### src/rtl/tuse_hazard_ctrl_pkg.sv
// Shared definitions for the Tuse/Tnew hazard controller: instruction
// field positions, opcode/funct encodings, the Tuse "never" value, the
// shadow stage record and the D-stage forward select encoding.
// Build option: TUSE_STALL_STATS_EN enables the stall-cycle counter.
package tuse_hazard_ctrl_pkg;

   localparam int TNEW_W = 2;
   localparam int STAT_W = 32;

   // Field positions inside a 32-bit MIPS instruction
   localparam int OP_HI = 31;
   localparam int OP_LO = 26;
   localparam int RS_HI = 25;
   localparam int RS_LO = 21;
   localparam int RT_HI = 20;
   localparam int RT_LO = 16;
   localparam int FN_HI = 5;
   localparam int FN_LO = 0;

   // Opcodes
   localparam logic [5:0] OP_RTYPE = 6'h00;
   localparam logic [5:0] OP_BEQ   = 6'h04;
   localparam logic [5:0] OP_BNE   = 6'h05;
   localparam logic [5:0] OP_ADDI  = 6'h08;
   localparam logic [5:0] OP_ADDIU = 6'h09;
   localparam logic [5:0] OP_SLTI  = 6'h0a;
   localparam logic [5:0] OP_SLTIU = 6'h0b;
   localparam logic [5:0] OP_ANDI  = 6'h0c;
   localparam logic [5:0] OP_ORI   = 6'h0d;
   localparam logic [5:0] OP_XORI  = 6'h0e;
   localparam logic [5:0] OP_LW    = 6'h23;
   localparam logic [5:0] OP_SW    = 6'h2b;

   // R-type functs that read rs in D (register jumps)
   localparam logic [5:0] FN_JR   = 6'h08;
   localparam logic [5:0] FN_JALR = 6'h09;

   // Tuse for an operand the instruction does not read: larger than any Tnew
   localparam logic [TNEW_W-1:0] TUSE_NEVER = 2'd3;

   // One pipeline stage as seen by the hazard logic
   typedef struct packed {
      logic [4:0]        wa;
      logic [TNEW_W-1:0] tnew;
   } stage_t;

   typedef enum logic [1:0] {
      SEL_GRF = 2'b00,
      SEL_E   = 2'b01,
      SEL_M   = 2'b10,
      SEL_W   = 2'b11
   } fwd_sel_e;

   // Remaining Tnew one stage later; saturates at zero
   function automatic logic [TNEW_W-1:0] sat_dec(input logic [TNEW_W-1:0] t);
      return (t == '0) ? '0 : t - 1'b1;
   endfunction

   // Stage writes the register an operand reads (register 0 never matches)
   function automatic logic stage_match(input stage_t s, input logic [4:0] r);
      return (s.wa != 5'd0) && (s.wa == r);
   endfunction

   // Newest matching stage decides; a match still in flight blocks older ones
   function automatic fwd_sel_e fwd_select(input stage_t e, input stage_t m,
                                           input stage_t w, input logic [4:0] r);
      if (stage_match(e, r))      return (e.tnew == '0) ? SEL_E : SEL_GRF;
      else if (stage_match(m, r)) return (m.tnew == '0) ? SEL_M : SEL_GRF;
      else if (stage_match(w, r)) return (w.tnew == '0) ? SEL_W : SEL_GRF;
      else                        return SEL_GRF;
   endfunction

endpackage

### src/rtl/tuse_hazard_ctrl_if.sv
// Signal bundle between the pipeline (master) and the hazard controller
// (slave). No handshake: all signals are level-valued every cycle.
// Build option: TUSE_STALL_STATS_EN adds stall_cnt.
interface tuse_hazard_ctrl_if;
   import tuse_hazard_ctrl_pkg::*;

   logic [31:0]       d_inst;
   logic [4:0]        d_wa;
   logic [TNEW_W-1:0] d_tnew;
   logic              stall;
   logic [1:0]        fwd_rs_sel;
   logic [1:0]        fwd_rt_sel;
   logic [4:0]        e_wa;
   logic [4:0]        m_wa;
   logic [TNEW_W-1:0] e_tnew;
   logic [TNEW_W-1:0] m_tnew;
`ifdef TUSE_STALL_STATS_EN
   logic [STAT_W-1:0] stall_cnt;
`endif

   modport master (
`ifdef TUSE_STALL_STATS_EN
      input  stall_cnt,
`endif
      output d_inst, d_wa, d_tnew,
      input  stall, fwd_rs_sel, fwd_rt_sel, e_wa, m_wa, e_tnew, m_tnew
   );

   modport slave (
`ifdef TUSE_STALL_STATS_EN
      output stall_cnt,
`endif
      input  d_inst, d_wa, d_tnew,
      output stall, fwd_rs_sel, fwd_rt_sel, e_wa, m_wa, e_tnew, m_tnew
   );
endinterface

### src/rtl/tuse_hazard_ctrl_tuse_decoder.sv
// Tuse decoder: for the D-stage instruction, how many cycles until rs/rt
// are actually consumed. Operands not read get TUSE_NEVER.
module tuse_decoder
   import tuse_hazard_ctrl_pkg::*;
(
   input  logic [31:0]       inst_i,
   output logic [TNEW_W-1:0] tuse_rs_o,
   output logic [TNEW_W-1:0] tuse_rt_o
);

   logic [5:0] op;
   logic [5:0] fn;

   assign op = inst_i[OP_HI:OP_LO];
   assign fn = inst_i[FN_HI:FN_LO];

   // Opcode/funct to per-operand Tuse; the all-zero nop reads nothing
   always_comb begin
      tuse_rs_o = TUSE_NEVER;
      tuse_rt_o = TUSE_NEVER;
      if (inst_i != 32'd0) begin
         case (op)
            OP_RTYPE: begin
               if (fn == FN_JR || fn == FN_JALR) begin
                  tuse_rs_o = 2'd0;
               end else begin
                  tuse_rs_o = 2'd1;
                  tuse_rt_o = 2'd1;
               end
            end
            OP_BEQ, OP_BNE: begin
               tuse_rs_o = 2'd0;
               tuse_rt_o = 2'd0;
            end
            OP_LW, OP_ADDI, OP_ADDIU, OP_SLTI, OP_SLTIU,
            OP_ANDI, OP_ORI, OP_XORI: begin
               tuse_rs_o = 2'd1;
            end
            OP_SW: begin
               tuse_rs_o = 2'd1;
               tuse_rt_o = 2'd2;
            end
            default: ;
         endcase
      end
   end

endmodule

### src/rtl/tuse_hazard_ctrl.sv
// Tuse/Tnew hazard controller for a 5-stage MIPS pipeline. Shadows the
// destination register and remaining Tnew of E/M/W, raises stall when a
// D-stage operand is needed before its producer can supply it, and picks
// the D-stage forwarding source.
// Build option: TUSE_STALL_STATS_EN adds a wrapping stall-cycle counter.
module tuse_hazard_ctrl
   import tuse_hazard_ctrl_pkg::*;
(
   input  logic             clk,
   input  logic             reset,
   tuse_hazard_ctrl_if.slave hif
);

   logic [4:0]        rs;
   logic [4:0]        rt;
   logic [TNEW_W-1:0] tuse_rs;
   logic [TNEW_W-1:0] tuse_rt;
   stage_t            e_q, e_d, m_q, m_d, w_q, w_d;
   logic              stall;

   assign rs = hif.d_inst[RS_HI:RS_LO];
   assign rt = hif.d_inst[RT_HI:RT_LO];

   tuse_decoder u_tuse_decoder (
      .inst_i    (hif.d_inst),
      .tuse_rs_o (tuse_rs),
      .tuse_rt_o (tuse_rt)
   );

   // Stall when an E or M producer still needs more cycles than the consumer can wait
   always_comb begin
      stall = 1'b0;
      if (stage_match(e_q, rs) && e_q.tnew > tuse_rs) stall = 1'b1;
      if (stage_match(m_q, rs) && m_q.tnew > tuse_rs) stall = 1'b1;
      if (stage_match(e_q, rt) && e_q.tnew > tuse_rt) stall = 1'b1;
      if (stage_match(m_q, rt) && m_q.tnew > tuse_rt) stall = 1'b1;
   end

   // Next shadow contents: a stall injects a bubble into E
   always_comb begin
      e_d = stall ? '0 : '{wa: hif.d_wa, tnew: hif.d_tnew};
      m_d = '{wa: e_q.wa, tnew: sat_dec(e_q.tnew)};
      w_d = '{wa: m_q.wa, tnew: sat_dec(m_q.tnew)};
   end

   // Shadow stage registers
   always_ff @(posedge clk) begin
      if (!reset) begin
         e_q <= '0;
         m_q <= '0;
         w_q <= '0;
      end else begin
         e_q <= e_d;
         m_q <= m_d;
         w_q <= w_d;
      end
   end

   assign hif.stall      = stall;
   assign hif.fwd_rs_sel = fwd_select(e_q, m_q, w_q, rs);
   assign hif.fwd_rt_sel = fwd_select(e_q, m_q, w_q, rt);
   assign hif.e_wa       = e_q.wa;
   assign hif.m_wa       = m_q.wa;
   assign hif.e_tnew     = e_q.tnew;
   assign hif.m_tnew     = m_q.tnew;

`ifdef TUSE_STALL_STATS_EN
   localparam logic [STAT_W-1:0] CNT_ONE = 1;
   logic [STAT_W-1:0] stall_cnt_q;

   // Count stalled cycles; wraps naturally
   always_ff @(posedge clk) begin
      if (!reset)     stall_cnt_q <= '0;
      else if (stall) stall_cnt_q <= stall_cnt_q + CNT_ONE;
   end

   assign hif.stall_cnt = stall_cnt_q;
`endif

endmodule
### src/flat_wrapper.sv
// flat-port wrapper written by rule: the top's interface ports become plain ports
module tuse_hazard_ctrl_flat import tuse_hazard_ctrl_pkg::*;
  (clk, reset, hif_d_inst, hif_d_wa, hif_d_tnew, hif_stall, hif_fwd_rs_sel, hif_fwd_rt_sel, hif_e_wa, hif_m_wa, hif_e_tnew, hif_m_tnew);
  tuse_hazard_ctrl_if hif_i ();
  input  logic clk;
  input  logic reset;
  input wire logic [$bits(hif_i.d_inst)-1:0] hif_d_inst;
  input wire logic [$bits(hif_i.d_wa)-1:0] hif_d_wa;
  input wire logic [$bits(hif_i.d_tnew)-1:0] hif_d_tnew;
  output wire logic [$bits(hif_i.stall)-1:0] hif_stall;
  output wire logic [$bits(hif_i.fwd_rs_sel)-1:0] hif_fwd_rs_sel;
  output wire logic [$bits(hif_i.fwd_rt_sel)-1:0] hif_fwd_rt_sel;
  output wire logic [$bits(hif_i.e_wa)-1:0] hif_e_wa;
  output wire logic [$bits(hif_i.m_wa)-1:0] hif_m_wa;
  output wire logic [$bits(hif_i.e_tnew)-1:0] hif_e_tnew;
  output wire logic [$bits(hif_i.m_tnew)-1:0] hif_m_tnew;
  assign hif_i.d_inst = hif_d_inst;
  assign hif_i.d_wa = hif_d_wa;
  assign hif_i.d_tnew = hif_d_tnew;
  assign hif_stall = hif_i.stall;
  assign hif_fwd_rs_sel = hif_i.fwd_rs_sel;
  assign hif_fwd_rt_sel = hif_i.fwd_rt_sel;
  assign hif_e_wa = hif_i.e_wa;
  assign hif_m_wa = hif_i.m_wa;
  assign hif_e_tnew = hif_i.e_tnew;
  assign hif_m_tnew = hif_i.m_tnew;
  tuse_hazard_ctrl u_core (.clk(clk), .reset(reset), .hif(hif_i));
endmodule
### config.mk
export PLATFORM = ihp-sg13g2
export DESIGN_NAME = tuse_hazard_ctrl_flat
export DESIGN_NICKNAME = d
export VERILOG_FILES = /design/src/rtl/tuse_hazard_ctrl_pkg.sv /design/src/rtl/tuse_hazard_ctrl_if.sv /design/src/rtl/tuse_hazard_ctrl_tuse_decoder.sv /design/src/rtl/tuse_hazard_ctrl.sv /design/src/flat_wrapper.sv
export SDC_FILE = /design/constraint.sdc
export NUM_CORES = 1
export LEC_CHECK = 0
export BUFFER_PORTS_ARGS = -buffer_cell sg13g2_buf_2
export CORE_UTILIZATION = 40
export CTS_CLUSTER_SIZE = 4
export DETAILED_ROUTE_END_ITERATION = 12
export PLACE_DENSITY = 0.77
export SLEW_MARGIN = 20
export SYNTH_ARGS = -nofsm -noshare
export SYNTH_HDL_FRONTEND = slang
export SYNTH_HIERARCHICAL = 1
export SYNTH_SLANG_ARGS = --single-unit
### constraint.sdc
create_clock -name clk -period 2.8 [get_ports clk]
set_input_delay 0.56 -clock clk [delete_from_list [all_inputs] [get_ports clk]]
set_output_delay 0.56 -clock clk [all_outputs]
set_load 0.02 [all_outputs]
### ihp-sg13g2_excerpts/config.mk
# Excerpt of ihp-sg13g2/config.mk
# The design's config.mk overrides what is set with ?=.
export DONT_USE_CELLS += \
sg13g2_lgcp_1 \
sg13g2_sighold \
sg13g2_slgcp_1 \
sg13g2_dfrbp_2
export MIN_ROUTING_LAYER    ?= Metal2
export MAX_ROUTING_LAYER    ?= Metal5
### ihp-sg13g2_excerpts/tech.lef
# Excerpt of ihp-sg13g2/lef/sg13g2_tech.lef
LAYER Metal2
  TYPE ROUTING ;
  DIRECTION VERTICAL ;
  PITCH 0.48 ;
  WIDTH 0.20 ;
END Metal2
LAYER Metal3
  TYPE ROUTING ;
  DIRECTION HORIZONTAL ;
  PITCH 0.42 ;
  WIDTH 0.20 ;
END Metal3
LAYER Metal4
  TYPE ROUTING ;
  DIRECTION VERTICAL ;
  PITCH 0.48 ;
  WIDTH 0.20 ;
END Metal4
LAYER Metal5
  TYPE ROUTING ;
  DIRECTION HORIZONTAL ;
  PITCH 0.42 ;
  WIDTH 0.20 ;
END Metal5
# Excerpt of ihp-sg13g2/lef/sg13g2_stdcell.lef
SITE CoreSite
  CLASS CORE ;
  SIZE 0.48 BY 3.78 ;
END CoreSite
### ihp-sg13g2_excerpts/setRC.tcl
# Excerpt of ihp-sg13g2/setRC.tcl
# kohm/um and pF/um, for estimates until the routed wires are extracted.
set_layer_rc -layer Metal2 -resistance 2.53519E-03 -capacitance 1.69121E-04
set_layer_rc -layer Metal3 -resistance 1.54329E-03 -capacitance 1.82832E-04
set_layer_rc -layer Metal4 -resistance 6.31424E-04 -capacitance 1.66454E-04
set_layer_rc -layer Metal5 -resistance 6.84051E-04 -capacitance 8.57431E-05
set_wire_rc -signal -resistance 2.07259E-03 -capacitance 1.73072E-04
set_wire_rc -clock -resistance 2.48603E-03 -capacitance 1.44812E-04
### ihp-sg13g2_excerpts/cells.lib
/* An excerpt, not the whole library; the values are those that the flow read. It holds, for a
   selection of cell families, the type with the most instances after synthesis of the first run. It
   also covers part of the worst setup path after synthesis of the first run. Delay tables are given
   for some arcs of that path, cut to the rows and columns near its slews and loads. Further tables
   are examples, with their first few index points only. Other cells, attributes and tables are
   omitted. */
/* ihp-sg13g2/lib/sg13g2_stdcell_typ_1p20V_25C.lib */
library (sg13g2_stdcell_typ_1p20V_25C) {
  delay_model : table_lookup;
  capacitive_load_unit (1,pf);
  leakage_power_unit : "1pW";
  time_unit : "1ns";
  voltage_unit : "1V";
  nom_temperature : 25;
  nom_voltage : 1.2;
  operating_conditions (sg13g2_stdcell_typ_1p20V_25C) {
    process : 1;
    temperature : 25;
    voltage : 1.2;
  }
  lu_table_template (TIMING_DELAY_7x7ds1) {
    variable_1 : input_net_transition;
    variable_2 : total_output_net_capacitance;
  }
  power_lut_template (passive_POWER_7x1ds1) {
    variable_1 : input_transition_time;
  }
  cell (sg13g2_buf_1) {
    area : 7.2576;
    pin (X) {
      direction : "output";
      function : "A";
      max_capacitance : 0.3;
      timing () {
        related_pin : "A";
        timing_sense : positive_unate;
        timing_type : combinational;
        cell_rise (TIMING_DELAY_7x7ds1) {
          index_1 ("0.0186, 0.0966");
          index_2 ("0.0234, 0.039");
          values ( \
            "0.115315, 0.158891", \
            "0.149228, 0.192875" \
          );
        }
      }
    }
    pin (A) {
      direction : "input";
      capacitance : 0.00226339;
      rise_capacitance : 0.00229273;
      fall_capacitance : 0.00223405;
    }
  }
  cell (sg13g2_dfrbpq_1) {
    area : 48.9888;
    cell_leakage_power : 510.516;
    pin (Q) {
      direction : "output";
      function : "IQ";
      max_capacitance : 0.3;
    }
    pin (CLK) {
      direction : "input";
      capacitance : 0.00276968;
      rise_capacitance : 0.00296935;
      fall_capacitance : 0.00253673;
      internal_power () {
        rise_power (passive_POWER_7x1ds1) {
          index_1 ("0.0186, 0.0966");
          values ( \
            "0.0110468, 0.0106605" \
          );
        }
      }
    }
    pin (D) {
      direction : "input";
      capacitance : 0.00141962;
      rise_capacitance : 0.00140953;
      fall_capacitance : 0.00142972;
    }
    pin (RESET_B) {
      direction : "input";
      capacitance : 0.00508666;
      rise_capacitance : 0.00509659;
      fall_capacitance : 0.00507838;
    }
    ff (IQ,IQN) {
      clear : "RESET_B'";
      clocked_on : "CLK";
      next_state : "D";
    }
  }
  cell (sg13g2_nand2b_1) {
    area : 9.072;
    pin (Y) {
      direction : "output";
      function : "!(!A_N*B)";
      max_capacitance : 0.3;
      timing () {
        related_pin : "B";
        timing_sense : negative_unate;
        timing_type : combinational;
        cell_fall (TIMING_DELAY_7x7ds1) {
          index_1 ("0.0966, 0.174");
          index_2 ("0.001, 0.0234");
          values ( \
            "0.0611691, 0.167966", \
            "0.0754259, 0.198831" \
          );
        }
      }
    }
    pin (A_N) {
      direction : "input";
      capacitance : 0.00224218;
      rise_capacitance : 0.0022721;
      fall_capacitance : 0.00221226;
    }
    pin (B) {
      direction : "input";
      capacitance : 0.00302537;
      rise_capacitance : 0.00314371;
      fall_capacitance : 0.00290704;
    }
  }
  cell (sg13g2_nand3_1) {
    area : 9.072;
    cell_leakage_power : 87.1848;
    pin (Y) {
      direction : "output";
      function : "!(A*B*C)";
      max_capacitance : 0.3;
    }
    pin (A) {
      direction : "input";
      capacitance : 0.00287977;
      rise_capacitance : 0.00291574;
      fall_capacitance : 0.0028438;
    }
    pin (B) {
      direction : "input";
      capacitance : 0.00300949;
      rise_capacitance : 0.00311491;
      fall_capacitance : 0.00290407;
    }
    pin (C) {
      direction : "input";
      capacitance : 0.00297917;
      rise_capacitance : 0.00310025;
      fall_capacitance : 0.00285809;
    }
  }
  cell (sg13g2_nand4_1) {
    area : 10.8864;
    pin (Y) {
      direction : "output";
      function : "!(A*B*C*D)";
      max_capacitance : 0.3;
      timing () {
        related_pin : "D";
        timing_sense : negative_unate;
        timing_type : combinational;
        cell_fall (TIMING_DELAY_7x7ds1) {
          index_1 ("0.0186, 0.0966");
          index_2 ("0.001, 0.0234, 0.039");
          values ( \
            "0.0829563, 0.26089, 0.383439", \
            "0.108794, 0.289985, 0.412895" \
          );
        }
      }
    }
    pin (A) {
      direction : "input";
      capacitance : 0.00287103;
      rise_capacitance : 0.00290247;
      fall_capacitance : 0.00283958;
    }
    pin (B) {
      direction : "input";
      capacitance : 0.00301034;
      rise_capacitance : 0.00310698;
      fall_capacitance : 0.00291369;
    }
    pin (C) {
      direction : "input";
      capacitance : 0.00302907;
      rise_capacitance : 0.00313842;
      fall_capacitance : 0.00291972;
    }
    pin (D) {
      direction : "input";
      capacitance : 0.00299934;
      rise_capacitance : 0.00312127;
      fall_capacitance : 0.00287742;
    }
  }
  cell (sg13g2_nor2_1) {
    area : 7.2576;
    cell_leakage_power : 82.9235;
    pin (Y) {
      direction : "output";
      function : "!(A+B)";
      max_capacitance : 0.3;
    }
    pin (A) {
      direction : "input";
      capacitance : 0.00304068;
      rise_capacitance : 0.00301218;
      fall_capacitance : 0.00306918;
    }
    pin (B) {
      direction : "input";
      capacitance : 0.00291906;
      rise_capacitance : 0.00299277;
      fall_capacitance : 0.00284534;
    }
  }
  cell (sg13g2_nor2b_1) {
    area : 9.072;
    pin (Y) {
      direction : "output";
      function : "!(A+!B_N)";
      max_capacitance : 0.3;
      timing () {
        related_pin : "B_N";
        timing_sense : positive_unate;
        timing_type : combinational;
        cell_rise (TIMING_DELAY_7x7ds1) {
          index_1 ("0.0186, 0.0966");
          index_2 ("0.001, 0.0234");
          values ( \
            "0.0718906, 0.203199", \
            "0.105429, 0.236985" \
          );
        }
      }
    }
    pin (A) {
      direction : "input";
      capacitance : 0.00292348;
      rise_capacitance : 0.00299738;
      fall_capacitance : 0.00284958;
    }
    pin (B_N) {
      direction : "input";
      capacitance : 0.00226593;
      rise_capacitance : 0.00229613;
      fall_capacitance : 0.00223574;
    }
  }
  cell (sg13g2_nor4_1) {
    area : 10.8864;
    pin (Y) {
      direction : "output";
      function : "!(A+B+C+D)";
      max_capacitance : 0.3;
      timing () {
        related_pin : "C";
        timing_sense : negative_unate;
        timing_type : combinational;
        cell_rise (TIMING_DELAY_7x7ds1) {
          index_1 ("0.0186, 0.0966, 0.174, 0.3294");
          index_2 ("0.001, 0.0234, 0.039");
          values ( \
            "0.0976314, 0.364548, 0.54786", \
            "0.121566, 0.390387, 0.574334", \
            "0.138547, 0.414868, 0.598958", \
            "0.163263, 0.464243, 0.65016" \
          );
        }
      }
    }
    pin (A) {
      direction : "input";
      capacitance : 0.00298675;
      rise_capacitance : 0.0029524;
      fall_capacitance : 0.00302109;
    }
    pin (B) {
      direction : "input";
      capacitance : 0.003003;
      rise_capacitance : 0.00299387;
      fall_capacitance : 0.00301212;
    }
    pin (C) {
      direction : "input";
      capacitance : 0.00297233;
      rise_capacitance : 0.00298617;
      fall_capacitance : 0.00295848;
    }
    pin (D) {
      direction : "input";
      capacitance : 0.00283259;
      rise_capacitance : 0.00292446;
      fall_capacitance : 0.00274073;
    }
  }
  cell (sg13g2_o21ai_1) {
    area : 9.072;
    pin (Y) {
      direction : "output";
      function : "!((A1+A2)*B1)";
      max_capacitance : 0.3;
      timing () {
        related_pin : "A1";
        timing_sense : negative_unate;
        timing_type : combinational;
        cell_fall (TIMING_DELAY_7x7ds1) {
          index_1 ("0.0186, 0.0966");
          index_2 ("0.001, 0.0234, 0.039");
          values ( \
            "0.0463427, 0.141384, 0.206096", \
            "0.0732122, 0.176555, 0.241735" \
          );
        }
      }
    }
    pin (A1) {
      direction : "input";
      capacitance : 0.00337155;
      rise_capacitance : 0.00346418;
      fall_capacitance : 0.00327892;
    }
    pin (A2) {
      direction : "input";
      capacitance : 0.0033406;
      rise_capacitance : 0.00352754;
      fall_capacitance : 0.00315366;
    }
    pin (B1) {
      direction : "input";
      capacitance : 0.00320963;
      rise_capacitance : 0.00329962;
      fall_capacitance : 0.00311964;
    }
  }
  cell (sg13g2_or4_1) {
    area : 14.5152;
    pin (X) {
      direction : "output";
      function : "(A+B+C+D)";
      max_capacitance : 0.3;
      timing () {
        related_pin : "D";
        timing_sense : positive_unate;
        timing_type : combinational;
        cell_rise (TIMING_DELAY_7x7ds1) {
          index_1 ("0.0966, 0.174");
          index_2 ("0.001, 0.0234");
          values ( \
            "0.0945454, 0.161884", \
            "0.11793, 0.186683" \
          );
        }
      }
    }
    pin (A) {
      direction : "input";
      capacitance : 0.00258785;
      rise_capacitance : 0.00260102;
      fall_capacitance : 0.00257468;
    }
    pin (B) {
      direction : "input";
      capacitance : 0.00249715;
      rise_capacitance : 0.00253225;
      fall_capacitance : 0.00246206;
    }
    pin (C) {
      direction : "input";
      capacitance : 0.00246439;
      rise_capacitance : 0.00251537;
      fall_capacitance : 0.00241342;
    }
    pin (D) {
      direction : "input";
      capacitance : 0.00238229;
      rise_capacitance : 0.00248657;
      fall_capacitance : 0.00227801;
    }
  }
  cell (sg13g2_xor2_1) {
    area : 14.5152;
    cell_leakage_power : 184.817;
    pin (X) {
      direction : "output";
      function : "(A^B)";
      max_capacitance : 0.3;
    }
    pin (A) {
      direction : "input";
      capacitance : 0.00574527;
      rise_capacitance : 0.00581365;
      fall_capacitance : 0.00567688;
    }
    pin (B) {
      direction : "input";
      capacitance : 0.00513561;
      rise_capacitance : 0.00521677;
      fall_capacitance : 0.00505445;
    }
  }
}
# Use of the excerpt's cells after synthesis of the first run
[synth_cell_usage]
columns = ["cell", "n", "area_um2"]
rows = [
  ["dfrbpq_1", 21, 1028.8],
  ["xor2_1", 18, 261.3],
  ["nor2_1", 16, 116.1],
  ["nand3_1", 14, 127.0],
  ["nand2b_1", 11, 99.8],
  ["nor2b_1", 6, 54.4],
  ["nand4_1", 5, 54.4],
  ["nor4_1", 5, 54.4],
  ["o21ai_1", 5, 45.4],
  ["buf_1", 3, 21.8],
  ["or4_1", 2, 29.0],
  ["types not in the excerpt (17)", 70, 794.6],
  ["total", 176, 2687.1],
]

# Cell delays on the worst setup path before layout of the first run
# OpenSTA, ideal clock, no wires.
[synth_launch]
kind = "input to output"
input_arrival_ns = 0.5600
[synth_arcs]
columns = ["cell", "pins", "edges", "input_slew_ns", "load_pF", "arc_delay_ns", "t_out_ns"]
rows = [
  ["nor4_2", "A to Y", "fall to rise", 0.0000, 0.0031, 0.1179, 0.6779],
  ["nand4_1", "D to Y", "rise to fall", 0.0886, 0.0060, 0.1468, 0.8246],
  ["nor4_1", "C to Y", "fall to rise", 0.1113, 0.0025, 0.1427, 0.9673],
  ["or4_1", "D to X", "rise to rise", 0.1125, 0.0100, 0.1265, 1.0938],
  ["nor2b_1", "B_N to Y", "rise to rise", 0.0532, 0.0035, 0.1012, 1.1950],
  ["o21ai_1", "A1 to Y", "rise to fall", 0.0668, 0.0029, 0.0713, 1.2664],
  ["nand4_1", "D to Y", "fall to rise", 0.0422, 0.0023, 0.0483, 1.3146],
  ["buf_1", "A to X", "rise to rise", 0.0383, 0.0248, 0.1279, 1.4426],
  ["nand2b_1", "B to Y", "rise to fall", 0.1096, 0.0200, 0.1565, 1.5991],
]
[synth_path_end]
arrival_ns = 1.5991
required_time_ns = 2.2400
setup_slack_ns = 0.6409

==> flow_summary_export.csv, run 1 <==
group,metric,value,unit
outcome,status,"completed",
synth,synth_seq_cells,21,
detailed_routing,wl_per_cell,23.20,µm
die,die_area,0.01368,mm²
global_route,grt_usage,0.06336,
power,power_leakage,201.9,nW
global_route,metal4_usage,0,
global_route,global_route_wire_length_before_repair,9540,µm
timing,timing.final.setup_violations,0,
critical_path,stage_delay_of_the_slowest_cell_on_the_critical_path,0.38,ns
die,fp-row-count,21,
global_route,grt_start_max_net_pins,9,
critical_path,reg2reg_end,"u_core/hif.e_wa[1]",
synth,synth_cells,176,
worst_hold_path,min_delay_worst_endpoint,"u_core/w_q[0]",
layout,number_of_nets_in_the_final_layout,302,
timing,fmax,0.4057,GHz
critical_path,timing_worst_setup_path_type,"input pin to primary output",
layout,final_antenna_diode_count,0,
die,chipHeight,117.0,µm
layout,final_util,0.5314,
critical_path,reg2reg_depth,5,
die,floorplan.tapcells,0,
critical_path,arrival,1.90,ns
timing,timing_max_transition_violations_final,0,
place,post-dp-hpwl,5231,µm
clock_tree,clock_latency,0.19,ns
detailed_routing,num_vias,1405,
clock_tree,cts-hold-fix-buffers,0,
critical_path,crit_chain,"buf_2 -> nor4_2 -> nand3_1 -> a21o_1 -> nand2b_1 -> o21ai_1 -> nand4_1 -> nand2b_1 -> buf_2",
clock_tree,cts_buffers,5,
synth,synth.yosys.seq_area_share,0.3829,
die,core_region_area,0.006477,mm²
clock_tree,post-cts-setup-buffer-count,0,
timing,rsz0062_at_grt,"false",
timing,worst_slew_margin_rel,0.8380,
worst_hold_path,worst_hold_path.num_cells,1,
clock_tree,ctsResizeCount,0,
clock_tree,clock_tree.htree_level_count,2,
global_route,grt_antenna_before_repair,0,
synth,avgSynthCellArea,15.27,µm²
power,report.power.total,0.0006593,W
synth,synthDistinctLibCells,28,
die,fp.dieW,117.0,µm
detailed_routing,finalWirelength,6078,µm
power,power.density,191.5,mW/mm²
clock_tree,cts-root-to-sink-buffers,2,
timing,skew,0.003136,ns
global_route,overflow,0,
global_route,metal3_usage,0.1073,
critical_path,critPathMaxFanout,8,
die,pin_count,60,
critical_path,rrSetupSlack,1.48,ns
critical_path,worstReg2RegStart,"u_core/hif.e_wa[3]",
timing,whs,0.3165,ns
job,drv_cap,0,
global_route,busiest_layer,"Metal2",
timing,drv_fanout,0,
layout,fin_cells,262,
critical_path,cp-start-kind,"input pin",
place,placement.io_buffers,59,
clock_tree,tritoncts,"built",
global_route,groute.layer.metal2.usage,0.1515,
critical_path,crit_slowest_cell,"nand4_1",
clock_tree,cts_root_buf,"buf_4",
worst_hold_path,worstHoldPathType,"flip-flop to flip-flop",
synth,synth_area,0.002687,mm²
timing,final_period_minus_worst_setup_slack,2.465,ns
detailed_routing,vias_per_cell,5.363,
place,gp_congestion,0.5326,
power,irDropWorstVdd,2658,µV
timing,tns,0,ns
die,start_util,0.4148,
detailed_routing,drt.antenna.violating_nets,0,
detailed_routing,drt_pass1_iterations,4,
detailed_routing,first_iter_violations,88,
clock_tree,cts_num_sinks,21,
synth,total_of_warnings_raised_by_yosys,5,
critical_path,worst_ep_required_time,2.24,ns
place,placed_cells_incl_taps,254,
detailed_routing,route.detailed.drc,0,
timing,timing_worst_slew_pin_value,0.4062,ns
worst_hold_path,hold_start,"u_core/hif.m_tnew[0]",
timing,report.final.hold_viol_count,0,
layout,syn_to_final_growth,28.09,%
layout,post_route_cells_drive_above_1_share,0.2672,
timing,final_min_period_over_clock_period,0.8803,
global_route,grt_pass1_vias,1453,
critical_path,crit_path_capture_type,"primary output",
clock_tree,worst_setup_hold_path_clk_slew,0.05,ns
## stage by stage
stage | cell area [µm²] | setup slack [ns]
final | 3442 | 0.3353
after global routing | 3442 | 0.1981
after CTS | 3442 | 0.3528
after detailed placement | 3353 | 0.3620
after global placement | 3353 | 0.4230
after floorplan | 2832 | 0.6409
## where the power goes
part | internal (W) | total, W | switching, W
Clock | 0.0000690 | 0.000139 | 0.0000700
Sequential | 0.000416 | 0.000426 | 0.00000957
Combinational | 0.0000459 | 0.0000946 | 0.0000487
Total | 0.000531 | 0.000659 | 0.000128
## cells in the final DEF (no fill, tap or decap)
cell type	count
nor2_1	16
and2_1	12
nand3_1	14
tiehi	21
nor2b_1	6
buf_2	59
or4_1	2
nor3_1	5
dfrbpq_1	21
a21o_1	2
nand2b_1	11
xor2_1	18
or2_1	3
a22oi_1	2
o21ai_1	5
buf_4	5
nand3b_1	1
a21oi_1	2
or3_1	1
a221oi_1	3
and3_1	3
buf_1	3
nor4_1	5
nand2_1	9
inv_1	10
nand4_1	5
nor4_2	6
xnor2_1	9
mux2_1	3
## routing by layer
metal,routed length (µm),vias up
Metal2,3051,611
Metal1,-,774
Metal5,0,-
Metal4,74,0
Metal3,2952,20
## worst max path at each step
stage,startpoint,endpoint
2_1_floorplan,hif_d_inst[9],hif_stall
3_3_place_gp,hif_d_inst[26],hif_stall
3_5_place_dp,hif_d_inst[26],hif_stall
4_1_cts,hif_d_inst[26],hif_stall
5_1_grt,hif_d_inst[26],hif_stall
6_report,hif_d_inst[4],hif_stall
## area by class of cell
cell class	instances	area, µm²
Sequential cell	21	1029
Tie cell	21	152.4
Clock buffer	5	72.58
Clock inverter	3	16.33
Inverter	7	38.10
Timing Repair Buffer	62	557.0
Fill cell	395	3035
Multi-Input combinational cell	143	1577
## logic make-up (layout without fill, tap and decap cells)
family / Yosys count / after routing / synth area share
other cells: 1 / 21 / 0.002701
buf+inv: 11 / 77 / 0.02768
mux: 3 / 3 / 0.02026
compound gates: 14 / 14 / 0.05737
flops: 21 / 21 / 0.3829
simple gates: 99 / 99 / 0.3633
xor+xnor: 27 / 27 / 0.1459
## synthesized netlist by cell type
master | n | area (µm²)
buf_1 | 3 | 21.77
nand2b_1 | 11 | 99.79
nand4_1 | 5 | 54.43
nor2b_1 | 6 | 54.43
mux2_1 | 3 | 54.43
nand3_1 | 14 | 127.0
a21o_1 | 2 | 25.40
and2_1 | 12 | 108.9
nand2_1 | 9 | 65.32
xnor2_1 | 9 | 130.6
a22oi_1 | 2 | 21.70
o21ai_1 | 5 | 45.36
a221oi_1 | 3 | 43.55
or2_1 | 3 | 27.22
inv_1 | 7 | 38.10
dfrbpq_1 | 21 | 1029
tiehi | 1 | 7.258
nor3_1 | 5 | 45.36
nand3b_1 | 1 | 12.70
nor4_1 | 5 | 54.43
nor2_1 | 16 | 116.1
xor2_1 | 18 | 261.3
or3_1 | 1 | 12.70
or4_1 | 2 | 29.03
buf_4 | 1 | 14.52
and3_1 | 3 | 38.10
nor4_2 | 6 | 130.6
a21oi_1 | 2 | 18.14
## registers in the layout, indices dropped and copies added (netlist names)
signal and cells:
u_core/hif.m_wa 5, u_core/w_q 7, u_core/hif.e_tnew 2, u_core/hif.e_wa 5, u_core/hif.m_tnew 2
## critical path: cells and delay by family
kind / cells / cell delay (ns)
simple gates: 5 / 0.90
compound gates: 2 / 0.26
buf+inv: 2 / 0.18
No activity file was read; power rests on OpenSTA's default activity.
==> run 2: changes to the inputs <==
Settings changed: CELL_PAD_IN_SITES_DETAIL_PLACEMENT set to 1, CELL_PAD_IN_SITES_GLOBAL_PLACEMENT set to 2, CORE_UTILIZATION 40 to 34, PLACE_DENSITY 0.77 to 0.95.
==> run 2 against run 1 <==
Against the previous run: sequential power hardly changed; worst hold slack better by 0.00070 ns; non-clock buffer count increased by 1; clock skew is essentially flat; final cell count is 0.38% higher; die area up 12%; final area rose by 0.21%; register-to-register slack gained 0.06 ns; largest power group unchanged.
==> flow_summary_export.csv, run 2 (same netlist as run 1, synthesis figures left out) <==
group,metric,value,unit
timing,whs,0.3172,ns
power,sequentialPowerShare,0.648,
detailed_routing,vias_per_cell,5.205,
detailed_routing,num_vias,1369,
detailed_routing,drt_pass1_iterations,3,
layout,post_route_cells_drive_above_1_share,0.2662,
layout,number_of_nets_in_the_final_layout,303,
place,gp_congestion,0.5531,
die,die_area,0.01535,mm²
die,core_region_area,0.007679,mm²
layout,layout.cells.most_common_list,"59 x buf_2, 21 x dfrbpq_1, 21 x tiehi",
power,netSwitchingPower,0.0001256,W
global_route,overflow,0,
critical_path,crit_chain,"buf_2 -> nor4_2 -> nand3_1 -> a21o_1 -> nand2b_1 -> o21ai_1 -> nand4_1 -> nand2b_1 -> buf_2",
critical_path,crit_slowest_cell,"nand4_1",
layout,final_antenna_diode_count,0,
place,postPlaceCellArea,0.003360,mm²
timing,timing_worst_slew_pin_value,0.3877,ns
power,clock_power_share,0.207,
power,power_leakage,253.1,nW
die,chipHeight,123.9,µm
clock_tree,post-cts-setup-buffer-count,0,
clock_tree,ctsResizeCount,0,
place,placement.io_buffers,59,
detailed_routing,drt.antenna.violating_nets,0,
clock_tree,cts_buffers,5,
layout,largest_reg_flops,7,
timing,skew,0.003466,ns
die,pin_count,60,
timing,worst_slew_margin_rel,0.8454,
global_route,grt_start_max_net_pins,9,
clock_tree,clock_tree.htree_level_count,2,
power,irDropWorstVdd,2393,µV
clock_tree,cts_num_sinks,21,
timing,fmax,0.4090,GHz
clock_tree,cts_root_buf,"buf_4",
timing,drv_fanout,0,
layout,fin_cells,263,
critical_path,cp-start-kind,"input pin",
worst_hold_path,worstHoldPathType,"flip-flop to flip-flop",
detailed_routing,route.detailed.drc,0,
critical_path,timing_worst_setup_path_type,"input pin to primary output",
timing,timing_max_transition_violations_final,0,
place,placed_cells_incl_taps,255,
clock_tree,cts-hold-fix-buffers,0,
outcome,status,"completed",
detailed_routing,first_iter_violations,40,
timing,rsz0062_at_grt,"false",
timing,timing.final.setup_violations,0,
layout,largest-register,"u_core/w_q",
place,post-dp-hpwl,5588,µm
layout,layout.cells.most_common,"buf_2",
layout,syn_to_final_growth,28.36,%
timing,tns,0,ns
detailed_routing,finalWirelength,6410,µm
clock_tree,worst_setup_hold_path_clk_slew,0.04,ns
die,fp.dieW,123.9,µm
clock_tree,tritoncts,"built",
critical_path,critPathMaxFanout,8,
die,start_util,0.3500,
clock_tree,cts-root-to-sink-buffers,2,
global_route,grt_usage,0.05881,
critical_path,stage_delay_of_the_slowest_cell_on_the_critical_path,0.37,ns
timing,final_period_minus_worst_setup_slack,2.445,ns
global_route,grt_pass1_vias,1569,
power,power.share.combinational,0.145,
critical_path,worst_ep_required_time,2.24,ns
power,power.density,190.5,mW/mm²
timing,report.final.hold_viol_count,0,
critical_path,crit_path_capture_type,"primary output",
power,swShare,0.1912,
detailed_routing,wl_per_cell,24.37,µm
layout,layout.cell_area.non_filler,0.003449,mm²
power,report.power.total,0.0006569,W
power,cellInternalPower,0.0005311,W
critical_path,arrival,1.88,ns
die,fp-row-count,23,
job,drv_cap,0,
global_route,grt_antenna_before_repair,0,
die,floorplan.tapcells,0,
timing,final_min_period_over_clock_period,0.8731,
global_route,global_route_wire_length_before_repair,10170,µm
clock_tree,clock_latency,0.19,ns
run 2: changes by cell type in the layout (fill, tap and decap cells not counted):
cell   before  now
buf_1       3    4
run 2: path summary, 6_finish.rpt:
check / startpoint / end / slack [ns] / depth (start not counted)
setup / recovery: hif_d_inst[4] / hif_stall / 0.36 / 9
hold / removal: u_core/hif.m_tnew[0] / u_core/w_q[0] / 0.32 / 1
setup reg to reg: u_core/hif.e_wa[3] / u_core/hif.e_wa[2] / 1.54 / 5
hold reg to reg: u_core/hif.m_tnew[0] / u_core/w_q[0] / 0.32 / 1
run 2: final cells by class:
type | instances | area, µm²
multi-input combinational | 143 | 1577
clock inverter | 3 | 16.33
sequential | 21 | 1029
inverter | 7 | 38.10
clock buffer | 5 | 72.58
fill | 574 | 4229
timing repair buffer | 63 | 564.3
tie | 21 | 152.4
run 2: metrics by stage:
stage	worst slack, ns	util
2_1_floorplan	0.6409	-
3_5_place_dp	0.3488	0.4376
4_1_cts	0.3367	0.4492
5_1_grt	0.1640	0.4492
3_3_place_gp	0.3700	0.4376
6_report	0.3552	0.4492
run 2: power by group through the flow:
stage	sequential (W)	combinational (W)	clock, W
global placement	0.000430	0.0000934	0
detailed placement	0.000431	0.0000952	0
global route	0.000427	0.000106	0.000152
floorplan	0.000433	0.0000454	0
CTS	0.000425	0.0000956	0.000141
finish	0.000426	0.0000952	0.000136
run 2: routing by layer:
metal   global-route usage  part of all wire  routed length [µm]  vias to the layer above
Metal3              0.1006              0.48                3076                        6
Metal5                   0                 0                   0                        -
Metal4                   0            0.0012                   8                        0
Metal2              0.1393              0.52                3325                      584
Metal1                   -                 -                   -                      779
run 2: critical path, delay by kind of cell:
kind | cells | cell delay (ns)
AOI/OAI and AO/OA | 2 | 0.25
buffers and inverters | 2 | 0.18
and+or+nand+nor | 5 | 0.89
